`src/rtl/axil_pkg.sv`:
```
// Shared AXI4-Lite response codes and address-decode helpers for the register file.
package axil_pkg;

  typedef enum logic [1:0] {
    OKAY   = 2'b00,
    EXOKAY = 2'b01,
    SLVERR = 2'b10,
    DECERR = 2'b11
  } axi_resp_e;

  // Byte-offset bits below the register index.
  function automatic int addr_lsb(input int data_width);
    return $clog2(data_width / 8);
  endfunction

  function automatic int idx_width(input int num_regs);
    return $clog2(num_regs);
  endfunction

endpackage

```
`src/rtl/axil_hold_reg.sv`:
```
// One-entry valid/data holding register; accepts while empty or while being drained.
module axil_hold_reg #(
  parameter int W = 32
) (
  input  logic         clk,
  input  logic         rst,
  input  logic         valid,
  input  logic [W-1:0] din,
  input  logic         drain,
  output logic         ready,
  output logic         held,
  output logic [W-1:0] dout
);

  assign ready = !held || drain;

  always_ff @(posedge clk) begin
    if (rst) begin
      held <= 1'b0;
      dout <= '0;
    end else if (valid && ready) begin
      held <= 1'b1;
      dout <= din;
    end else if (drain) begin
      held <= 1'b0;
    end
  end

endmodule

```
`src/rtl/axil_regfile.sv`:
```
// AXI4-Lite register bank: independent AW/W holding, byte strobes, read-only mask,
// SLVERR/DECERR responses and per-register access pulses toward user logic.
module axil_regfile
  import axil_pkg::*;
#(
  parameter int                                      axil_addr_width = 32,
  parameter int                                      axil_data_width = 32,
  parameter int                                      num_regs        = 16,
  parameter logic [num_regs-1:0]                     ro_mask         = '0,
  parameter logic [num_regs*axil_data_width-1:0]     reset_values    = '0
) (
  input  logic                                   s_axi_aclk,
  input  logic                                   s_axi_areset,
  input  logic                                   s_axi_awvalid,
  output logic                                   s_axi_awready,
  input  logic [axil_addr_width-1:0]             s_axi_awaddr,
  input  logic [2:0]                             s_axi_awprot,
  input  logic                                   s_axi_wvalid,
  output logic                                   s_axi_wready,
  input  logic [axil_data_width-1:0]             s_axi_wdata,
  input  logic [axil_data_width/8-1:0]           s_axi_wstrb,
  output logic                                   s_axi_bvalid,
  input  logic                                   s_axi_bready,
  output logic [1:0]                             s_axi_bresp,
  input  logic                                   s_axi_arvalid,
  output logic                                   s_axi_arready,
  input  logic [axil_addr_width-1:0]             s_axi_araddr,
  input  logic [2:0]                             s_axi_arprot,
  output logic                                   s_axi_rvalid,
  input  logic                                   s_axi_rready,
  output logic [axil_data_width-1:0]             s_axi_rdata,
  output logic [1:0]                             s_axi_rresp,
  output logic [num_regs*axil_data_width-1:0]    reg_out,
  input  logic [num_regs*axil_data_width-1:0]    reg_in,
  output logic [num_regs-1:0]                    wr_pulse,
  output logic [num_regs-1:0]                    rd_pulse
);

  localparam int AW    = axil_addr_width;
  localparam int DW    = axil_data_width;
  localparam int SW    = DW / 8;
  localparam int LSB   = addr_lsb(DW);
  localparam int IDX_W = idx_width(num_regs);

  logic                              aw_held, w_held, commit;
  logic [AW-1:0]                     aw_addr_q;
  logic [DW-1:0]                     w_data_q;
  logic [SW-1:0]                     w_strb_q;
  logic [IDX_W-1:0]                  w_idx, r_idx;
  logic                              w_oor, r_oor, ar_fire;
  logic [num_regs-1:0][DW-1:0]       regs;
  logic [num_regs-1:0][DW-1:0]       reg_in_a;
  axi_resp_e                         b_resp_nxt, r_resp_nxt;
  logic                              unused_prot;

  assign unused_prot = ^{s_axi_awprot, s_axi_arprot};
  assign reg_in_a    = reg_in;

  // A held pair retires whenever the B slot is free or being emptied this cycle.
  assign commit = aw_held && w_held && (!s_axi_bvalid || s_axi_bready);

  axil_hold_reg #(.W(AW)) u_aw_hold (
    .clk   (s_axi_aclk),
    .rst   (s_axi_areset),
    .valid (s_axi_awvalid),
    .din   (s_axi_awaddr),
    .drain (commit),
    .ready (s_axi_awready),
    .held  (aw_held),
    .dout  (aw_addr_q)
  );

  axil_hold_reg #(.W(DW + SW)) u_w_hold (
    .clk   (s_axi_aclk),
    .rst   (s_axi_areset),
    .valid (s_axi_wvalid),
    .din   ({s_axi_wstrb, s_axi_wdata}),
    .drain (commit),
    .ready (s_axi_wready),
    .held  (w_held),
    .dout  ({w_strb_q, w_data_q})
  );

  // Any address bit above the index field selects nothing in this bank.
  assign w_idx = aw_addr_q[LSB +: IDX_W];
  assign w_oor = |(aw_addr_q >> (LSB + IDX_W));
  assign r_idx = s_axi_araddr[LSB +: IDX_W];
  assign r_oor = |(s_axi_araddr >> (LSB + IDX_W));

  assign s_axi_arready = !s_axi_rvalid || s_axi_rready;
  assign ar_fire       = s_axi_arvalid && s_axi_arready;

  for (genvar i = 0; i < num_regs; i++) begin : g_reg
    if (ro_mask[i]) begin : g_ro
      assign regs[i] = reg_in_a[i];
    end else begin : g_rw
      logic [DW-1:0] q;
      always_ff @(posedge s_axi_aclk) begin
        if (s_axi_areset) begin
          q <= reset_values[i*DW +: DW];
        end else if (commit && !w_oor && w_idx == IDX_W'(i)) begin
          for (int k = 0; k < SW; k++)
            if (w_strb_q[k]) q[8*k +: 8] <= w_data_q[8*k +: 8];
        end
      end
      assign regs[i] = q;
    end
  end

  assign reg_out = regs;

  always_comb begin
    b_resp_nxt = OKAY;
    if (w_oor)                b_resp_nxt = DECERR;
    else if (ro_mask[w_idx])  b_resp_nxt = SLVERR;
    r_resp_nxt = r_oor ? DECERR : OKAY;
  end

  always_ff @(posedge s_axi_aclk) begin
    if (s_axi_areset) begin
      s_axi_bvalid <= 1'b0;
      s_axi_bresp  <= OKAY;
    end else if (commit) begin
      s_axi_bvalid <= 1'b1;
      s_axi_bresp  <= b_resp_nxt;
    end else if (s_axi_bready) begin
      s_axi_bvalid <= 1'b0;
    end
  end

  // Registers still hold pre-commit contents here, so a same-cycle read sees the old value.
  always_ff @(posedge s_axi_aclk) begin
    if (s_axi_areset) begin
      s_axi_rvalid <= 1'b0;
      s_axi_rdata  <= '0;
      s_axi_rresp  <= OKAY;
    end else if (ar_fire) begin
      s_axi_rvalid <= 1'b1;
      s_axi_rresp  <= r_resp_nxt;
      s_axi_rdata  <= r_oor ? '0 : regs[r_idx];
    end else if (s_axi_rready) begin
      s_axi_rvalid <= 1'b0;
    end
  end

  always_ff @(posedge s_axi_aclk) begin
    if (s_axi_areset) begin
      wr_pulse <= '0;
      rd_pulse <= '0;
    end else begin
      wr_pulse <= '0;
      rd_pulse <= '0;
      if (commit && !w_oor && !ro_mask[w_idx]) wr_pulse[w_idx] <= 1'b1;
      if (ar_fire && !r_oor)                   rd_pulse[r_idx] <= 1'b1;
    end
  end

endmodule

```
`config.mk`:
```
export PLATFORM = ihp-sg13g2
export DESIGN_NAME = axil_regfile
export DESIGN_NICKNAME = d
export VERILOG_FILES = /design/src/rtl/axil_pkg.sv /design/src/rtl/axil_hold_reg.sv /design/src/rtl/axil_regfile.sv
export SDC_FILE = /design/constraint.sdc
export NUM_CORES = 1
export LEC_CHECK = 0
export CAP_MARGIN = 25
export CORE_MARGIN = 25
export CORE_UTILIZATION = 41
export CTS_CLUSTER_SIZE = 6
export DETAILED_ROUTE_END_ITERATION = 7
export DONT_BUFFER_PORTS = 1
export SETUP_SLACK_MARGIN = 0.4
export SYNTH_ARGS = -nofsm -noshare
export SYNTH_HDL_FRONTEND = slang
export SYNTH_HIERARCHICAL = 1
export SYNTH_SLANG_ARGS = --single-unit
```
`constraint.sdc`:
```
create_clock -name s_axi_aclk -period 2 [get_ports s_axi_aclk]
set_input_delay 0.1 -clock s_axi_aclk [delete_from_list [all_inputs] [get_ports s_axi_aclk]]
set_output_delay 0.1 -clock s_axi_aclk [all_outputs]
set_load 0.02 [all_outputs]
```
# After elaboration in Yosys (flattened, before gate mapping)
# Memories as Yosys holds them, arrays and structs flattened. A register that Yosys moved wholly into a read port is not among the register bits.
# Index checks and enable logic that the tools add are counted.
[classes] n_mux=20 n_eq_ne=15 bitwise=2 n_reduce_logical=110 n_lt_le_gt_ge=4
[op_table] operator="$bmux W32 S4" count=1
[op_table] operator="$reduce_and A2 Y1" count=64
[op_table] operator="$mux W32" count=2
[op_table] operator="$reduce_or A26 Y1" count=2
[op_table] operator="$eq A4 B4 Y1 const B" count=8
[op_table] operator="$logic_and A1 B1 Y1" count=26
[op_table] operator="$eq A4 B3 Y1 const B" count=4
[op_table] operator="$lt A4 B5 Y1 const B" count=2
[op_table] operator="$mux W1" count=10
[op_table] operator="$demux W1 S4" count=2
[op_table] operator="$eq A4 B2 Y1 const B" count=2
[op_table] operator="$ge A4 B1 Y1 const B" count=2
[op_table] operator="$mux W4" count=2
[op_table] operator="$reduce_bool A2 Y1" count=4
[op_table] operator="$logic_not A1 Y1" count=7
[op_table] operator="$mux W2" count=3
[op_table] operator="$eq A4 B1 Y1 const B" count=1
[op_table] operator="$logic_not A4 Y1" count=1
[op_table] operator="$logic_or A1 B1 Y1" count=4
[op_table] operator="$reduce_or A2 Y1" count=2
[op_table] operator="$not A1 Y1" count=2
[word_totals] inputBits=625 n_memories=1 elab_cells=227 mem_bits_ro=16 register_bits=652
[memory_table] name="(name not given)" words=16 width=1 read_ports=1 rd_ports_with_merged_regs=1 wr=0 line="axil_regfile.sv:153" source="if (commit && !w_oor && !ro_mask[w_idx]) wr_pulse[w_idx] <= 1'b1;"

# Logic depth before layout (Yosys ltp)
# Gate-level depths: netlist of the first run.
[depth] ltp_word=7 depth_mapped=10 mapped_depth_nobuf=5

# Cells and area by module
# Netlist of the first run, hierarchy kept.
[modules_own_cells] mod="axil_regfile" area_per_inst_um2=53532.1 cells_each=2758 seq_area_each_um2=28413.5 n_inst=1
[modules_own_cells] mod="axil_hold_reg at u_w_hold" area_per_inst_um2=3418.3 cells_each=162 seq_area_each_um2=1812.6 n_inst=1
[modules_own_cells] mod="axil_hold_reg at u_aw_hold" area_per_inst_um2=3039.1 cells_each=145 seq_area_each_um2=1616.6 n_inst=1

# Worst setup path after synthesis of the first run
# Ideal clock, no wire load.
[synth_path] path_type="flip-flop to flip-flop" startpoint="reg u_aw_hold.dout[6]" endpoint="reg g_reg[4].g_rw.q[16]" path_buffers=2 required_time_ns=1.878 period_less_slack_ns=1.407 arrival_time_ns=1.285 path_stages_with_launch=8 setup_slack_ns=0.593 path_cell_list="dfrbpq_1 -> nor4_2 -> nand4_1 -> nor3_2 -> buf_8 -> and4_1 -> buf_2 -> mux2_1"
[synth_between] elab_chain_cells=5
[synth_lines] item="start: declaration" line="axil_hold_reg.sv:12" source="output logic [W-1:0] dout"
[synth_lines] item="start signal: assignment" line="axil_hold_reg.sv:23" source="dout <= din;"
[synth_lines] item="$reduce_or A26 Y1" line="axil_regfile.sv:86" source="assign w_oor = |(aw_addr_q >> (LSB + IDX_W));"
[synth_lines] item="$logic_not A1 Y1" line="axil_regfile.sv:101" source="end else if (commit && !w_oor && w_idx == IDX_W'(i)) begin"
[synth_lines] item="$logic_and A1 B1 Y1 (2 in series)" line="axil_regfile.sv:101"
[synth_lines] item="$reduce_and A2 Y1 (no source line)"
[synth_lines] item="end signal: assignment" line="axil_regfile.sv:100" source="q <= reset_values[i*DW +: DW];"
[synth_lines] item="end signal: indexed assignment" line="axil_regfile.sv:103" source="if (w_strb_q[k]) q[8*k +: 8] <= w_data_q[8*k +: 8];"
[synth_lines] item="end: declaration" line="axil_regfile.sv:97" source="logic [DW-1:0] q;"
# Every way passes these cells.
# A chain may end at the register's enable or synchronous reset.

# Worst setup path after layout of the first run
[layout_path] startpoint="reg u_aw_hold.dout[20]" endpoint="reg g_reg[13].g_rw.q[27]"
[layout_between] elab_chain_cells=5
[layout_lines] item="$reduce_or A26 Y1" line="axil_regfile.sv:86"
[layout_lines] item="$logic_not A1 Y1" line="axil_regfile.sv:101"
[layout_lines] item="$logic_and A1 B1 Y1 (2 in series)" line="axil_regfile.sv:101"
[layout_lines] item="$reduce_and A2 Y1 (no source line)"
[layout_lines] item="end signal: assignment" line="axil_regfile.sv:100"
[layout_lines] item="end signal: indexed assignment" line="axil_regfile.sv:103"
[layout_lines] item="end: declaration" line="axil_regfile.sv:97"
# Every way passes these cells.

==> results.yml, run 1 <==
finish:
  fin_nets: 4490
  finalInstanceArea_um2: 72600
  syn_to_final_growth_pct: 21.3
  antenna_cells: 0
  drive_above_1_share_pct: 11.5
detailed_routing:
  wl_um: 182000
  wl_metal2_um: 71900
  vias: 24000
  wl_per_cell_um: 47.2
  drc: 0
  via_per_inst: 6.21
  drt-initial-drc-count: 1403
  drtPass1Iterations: 4
  ant_nets: 0
  wl_metal4_um: 3810
  wl_metal3_um: 106000
clocking:
  cts_root_buf: "buf_16"
  path_clk_slew_ps: 20
  cts_buffer_depth: 3
  htreeDepth: 4
  cts_buffers: 125
  cts_sinks: 648
  cts_tree: "done"
  clock_latency_ps: 380
worst_setup_path:
  critPathBufInv: 5
  rr_startpoint: "u_aw_hold/dout[20]"
  cpMostUsedCell: "buf_8"
  critPathLaunchType: "flip-flop"
  endpoint_kind: "flip-flop"
  crit_arrival_ps: 1880
  crit_start: "u_aw_hold/dout[20]"
  crit_fanout: 8
  crit_chain: "nor4_2, nand4_1, buf_2, nor4_2, buf_8, buf_8, nand3_1, buf_8, buf_1, mux2_1"
  cp.required_ps: 2250
  cpMaxStageDelayCell: "dfrbpq_1"
  path_class: "flip-flop to flip-flop"
  critical-path-top-delay-family: "simple AND/OR/NAND/NOR gates"
  crit_path_max_incr_delay_ps: 190
placement:
  dp_hpwl_um: 139000
  placement.io_buffers: 0
  dp_worst_setup_slack_ps: 100
  placed_area_um2: 63200
  routabilityCongestion: 0.635
die:
  die-area_um2: 187000
  coreArea_um2: 144000
  fp.dieW_um: 432
  tap_cells: 0
  num_rows: 100
  die_y_um: 432
  io_pins: 1210
  start_util_pct: 41.5
timing:
  layout_setup_ws_ps: 375
  slew_viol_final: 0
  finalCritPeriodShare_pct: 81.2
  finalSetupViolCount: 0
  skew_ps: 35.8
  fmax_ghz: 0.615
  finalHoldWorstSlack_ps: -107
  final_hold_viol_count: 92
  rsz0062_at_grt: "yes"
  drv_fanout: 3
  max_slew_margin_pct: 48.9
  worstMarginPinSlew_ps: 1280
  period_minus_slack_ps: 1620
grt:
  grt_usage_pct: 12.1
  grt_pass1_vias: 24300
  grt_overflow_total: 0
  antenna_found_initial: 1
  grt_pass1_wl_um: 241000
  grt_max_degree: 687
logic_synthesis:
  syn_inst: 3057
  syn-cell-area_um2: 59800
  synth-warning-count: 5
  synth.avg_cell_area_um2: 19.6
job:
  maxCapViolCount: 0
hold_path:
  hp-class: "primary input to flip-flop"
  min_from: "s_axi_areset"
outcome:
  status: "finished with violations"
  violations: "hold timing, fanout limit"
power:
  power_leakage_nw: 4960
  power.ir.vdd_worst_v: 0.0190
  power-per-cell-area_nw_per_um2: 454
## sequential cells by signal (all words and copies together), names as in the netlist
name,count
wr_pulse,16
s_axi_bresp,1
s_axi_rvalid,1
u_aw_hold/held,1
g.g_rw.q,512
u_w_hold/held,1
u_aw_hold/dout,30
s_axi_rresp,1
rd_pulse,16
u_w_hold/dout,36
s_axi_bvalid,1
s_axi_rdata,32
## routing by layer
layer   GRT usage, %  part of all wire, %
Metal5        0.0584                 0.18
Metal4         0.224                  2.1
Metal3          25.6                   58
Metal2          22.0                   39
## worst paths after layout
kind,end,slack [ps],depth (start not counted)
max,g_reg[13].g_rw.q[27],380,10
min,g_reg[1].g_rw.q[27],-110,1
max reg2reg,g_reg[13].g_rw.q[27],380,10
min reg2reg,g_reg[9].g_rw.q[24],340,2
## power by group
group | internal (W) | switching [W]
Sequential | 0.0177 | 0.0000940
Combinational | 0.000700 | 0.000699
Clock | 0.00934 | 0.00446
Total | 0.0277 | 0.00525
## layout by cell type (no fill, tap or decap), types with 8 or more instances in the layout
master and count:
tiehi 648, dfrbpq_1 645, nand2_1 464, nor2b_1 427, mux2_1 314, a21oi_1 239
buf_1 171, buf_16 133, mux4_1 128, a22oi_1 96, nand2_2 90, dlygate4sd3_1 85
nand4_1 53, buf_8 50, buf_4 46, buf_2 42, inv_1 35, and4_2 34
and3_1 24, nor3_1 24, a21oi_2 23, nor2_1 22, nand3_1 17, nand2b_1 11
mux2_2 8
## through the flow
step | utilization, % | instances | power (W) | TNS [ps] | hold WS, ps
floorplan | - | 3702 | 0.0189 | 0 | 203
global placement | 43.9 | 3591 | 0.0190 | 0 | 208
detailed placement | 43.9 | 3591 | 0.0190 | 0 | 209
CTS | 49.1 | 3818 | 0.0328 | 0 | -50.1
global route | 50.4 | 3867 | 0.0336 | -3780 | 1.62
finish | 50.4 | 3867 | 0.0330 | 0 | -107
## final cells by class
cell class                 count  area (µm²)
multi-input combinational   2009       25000
clock buffer                 129        5850
timing repair buffer         398        5040
tie                          648        4700
inverter                      35         191
sequential                   648       31800
fill                        7753       71500
## timing repair
action / CTS / global route
hold buffers: 77 / 9
setup buffers: 21 / 37
endpoints found under the hold margin: 90 / 86
cloned: 0 / 0
resized for setup: 73 / 217
setup endpoints to repair: 512 / 391
pin swaps: 21 / 74
No activity file was read; power rests on OpenSTA's default activity.
==> inputs of run 2 (changes only) <==
clock period = 1.5 ns   (was 2 ns; I/O delays follow)
==> results.yml, run 2 (synthesized netlist as in run 1, its figures left out) <==
finish:
  top_regs: "g.g_rw.q x512, u_w_hold/dout x36, s_axi_rdata x32"
  fill_cells: 7646
  drive_above_1_share_pct: 17.8
  fin_nets: 4585
  finalInstanceArea_um2: 75200
  final_cell_mix: "tiehi, dfrbpq_1, nor2b_1"
  largest-register: "g.g_rw.q"
  largest_reg_flops: 512
  syn_to_final_growth_pct: 25.8
  antenna_cells: 0
  final_common_cell: "tiehi"
  final_cells: 3968
worst_setup_path:
  crit_arrival_ps: 1910
  critPathBufInv: 6
  critical-path-top-delay-family: "buffers and inverters"
  endpoint_kind: "flip-flop"
  ff2ff_setup_slack_ps: -160
  crit_fanout: 8
  critPathLaunchType: "flip-flop"
  cp.required_ps: 1760
  crit_path_max_incr_delay_ps: 210
  cpMaxStageDelayCell: "nor4_2"
  crit_chain: "nor4_2, buf_2, nand4_1, buf_2, nor4_2, buf_8, buf_1, buf_8, nand3_1, buf_8, mux2_1"
  cpMostUsedCell: "buf_8"
  path_class: "flip-flop to flip-flop"
clocking:
  cts_buffer_depth: 3
  cts_tree: "done"
  clock_latency_ps: 380
  cts_buffers: 125
  cts_sinks: 648
  cts_root_buf: "buf_16"
  htreeDepth: 4
  path_clk_slew_ps: 20
detailed_routing:
  via_per_inst: 6.11
  wl_metal3_um: 108000
  ant_nets: 0
  drt-initial-drc-count: 1471
  wl_metal2_um: 72100
  wl_um: 184000
  wl_metal4_um: 4000
  drc: 0
  drtPass1Iterations: 4
  wl_per_cell_um: 46.4
  vias: 24200
timing:
  finalHoldWorstSlack_ps: -79.4
  skew_ps: 46.5
  fmax_ghz: 0.604
  finalSetupTns_ps: -21060
  period_minus_slack_ps: 1660
  drv_fanout: 1
  layout_setup_ws_ps: -157
  slew_viol_final: 0
  max_slew_margin_pct: 42.9
  final_hold_viol_count: 78
  finalCritPeriodShare_pct: 110
  rsz0062_at_grt: "yes"
  worstMarginPinSlew_ps: 1430
  finalSetupViolCount: 292
power:
  power.ir.vdd_worst_v: 0.0222
  power-per-cell-area_nw_per_um2: 586
  power_leakage_nw: 4840
grt:
  globalRoute.busiestLayer: "Metal3"
  antenna_found_initial: 2
  use_metal3_pct: 26.2
  grt_pass1_vias: 24900
  grt_usage_pct: 12.3
  metal4_usage_pct: 0.119
  metal2_usage_pct: 22.3
  grt_max_degree: 689
  grt_pass1_wl_um: 245000
  grt_overflow_total: 0
die:
  num_rows: 100
  tap_cells: 0
  io_pins: 1210
  die-area_um2: 187000
  die_y_um: 432
  coreArea_um2: 144000
  start_util_pct: 41.5
  fp.dieW_um: 432
placement:
  placed_area_um2: 66500
  dp_hpwl_um: 142000
  dp_worst_setup_slack_ps: -295
  routabilityCongestion: 0.635
  placed_cells_incl_taps: 3687
  placement.io_buffers: 0
outcome:
  violations: "hold timing, fanout limit, setup timing"
  status: "finished with violations"
hold_path:
  hp-class: "primary input to flip-flop"
job:
  maxCapViolCount: 0
==> run 2: metrics by stage <==
| step | utilization [%] | power [W] | hold WS [ps] |
|---|---|---|---|
| detailed placement | 46.2 | 0.0255 | 183 |
| global placement | 46.1 | 0.0255 | 184 |
| floorplan | - | 0.0253 | 178 |
| CTS | 51.3 | 0.0440 | 0.0123 |
| finish | 52.2 | 0.0441 | -79.4 |
| global route | 52.2 | 0.0450 | -59.3 |
==> run 2: report_power, final <==
group | internal (W) | switching [W] | total (W)
sequential | 0.0236 | 0.000116 | 0.0237
clock | 0.0125 | 0.00594 | 0.0184
combinational | 0.00111 | 0.000888 | 0.00200
==> run 2: worst paths after layout <==
path	start	endpoint	depth (start not counted)
max	u_aw_hold/dout[20]	g_reg[13].g_rw.q[21]	11
min	s_axi_areset	g_reg[2].g_rw.q[31]	1
max reg2reg	u_aw_hold/dout[20]	g_reg[13].g_rw.q[21]	11
min reg2reg	u_w_hold/dout[29]	g_reg[11].g_rw.q[29]	2
==> run 2: cell type report <==
class / instances / area (µm²) / area share [%]
clock buffer: 135 / 5890 / 7.84
tie: 648 / 4700 / 6.25
multi-input combinational: 2009 / 25700 / 34.2
sequential: 648 / 31800 / 42.2
timing repair buffer: 493 / 6950 / 9.24
inverter: 35 / 191 / 0.253
==> run 2: worst register-to-register path, stage delays in order (launching register included) <==
cell	delay, ps
dfrbpq_1	180
nor4_2	150
buf_2	130
nand4_1	90
buf_2	120
nor4_2	220
buf_8	150
buf_1	90
buf_8	80
nand3_1	110
buf_8	140
mux2_1	140
==> run 2: timing repair <==
item                                   4_1_cts  5_1_grt
hold buffers                                78        5
endpoints found under the hold margin       94       25
setup buffers                                5       56
setup endpoints to repair                  644      646
pin swaps                                    4       79
gates resized for setup                     17      135
==> run 2: per-layer routing <==
layer | vias to the layer above | part of all wire [%]
Metal5 | - | 0.074
Metal4 | 10 | 2.2
Metal3 | 471 | 59
Metal2 | 11500 | 39
Metal1 | 12300 | -
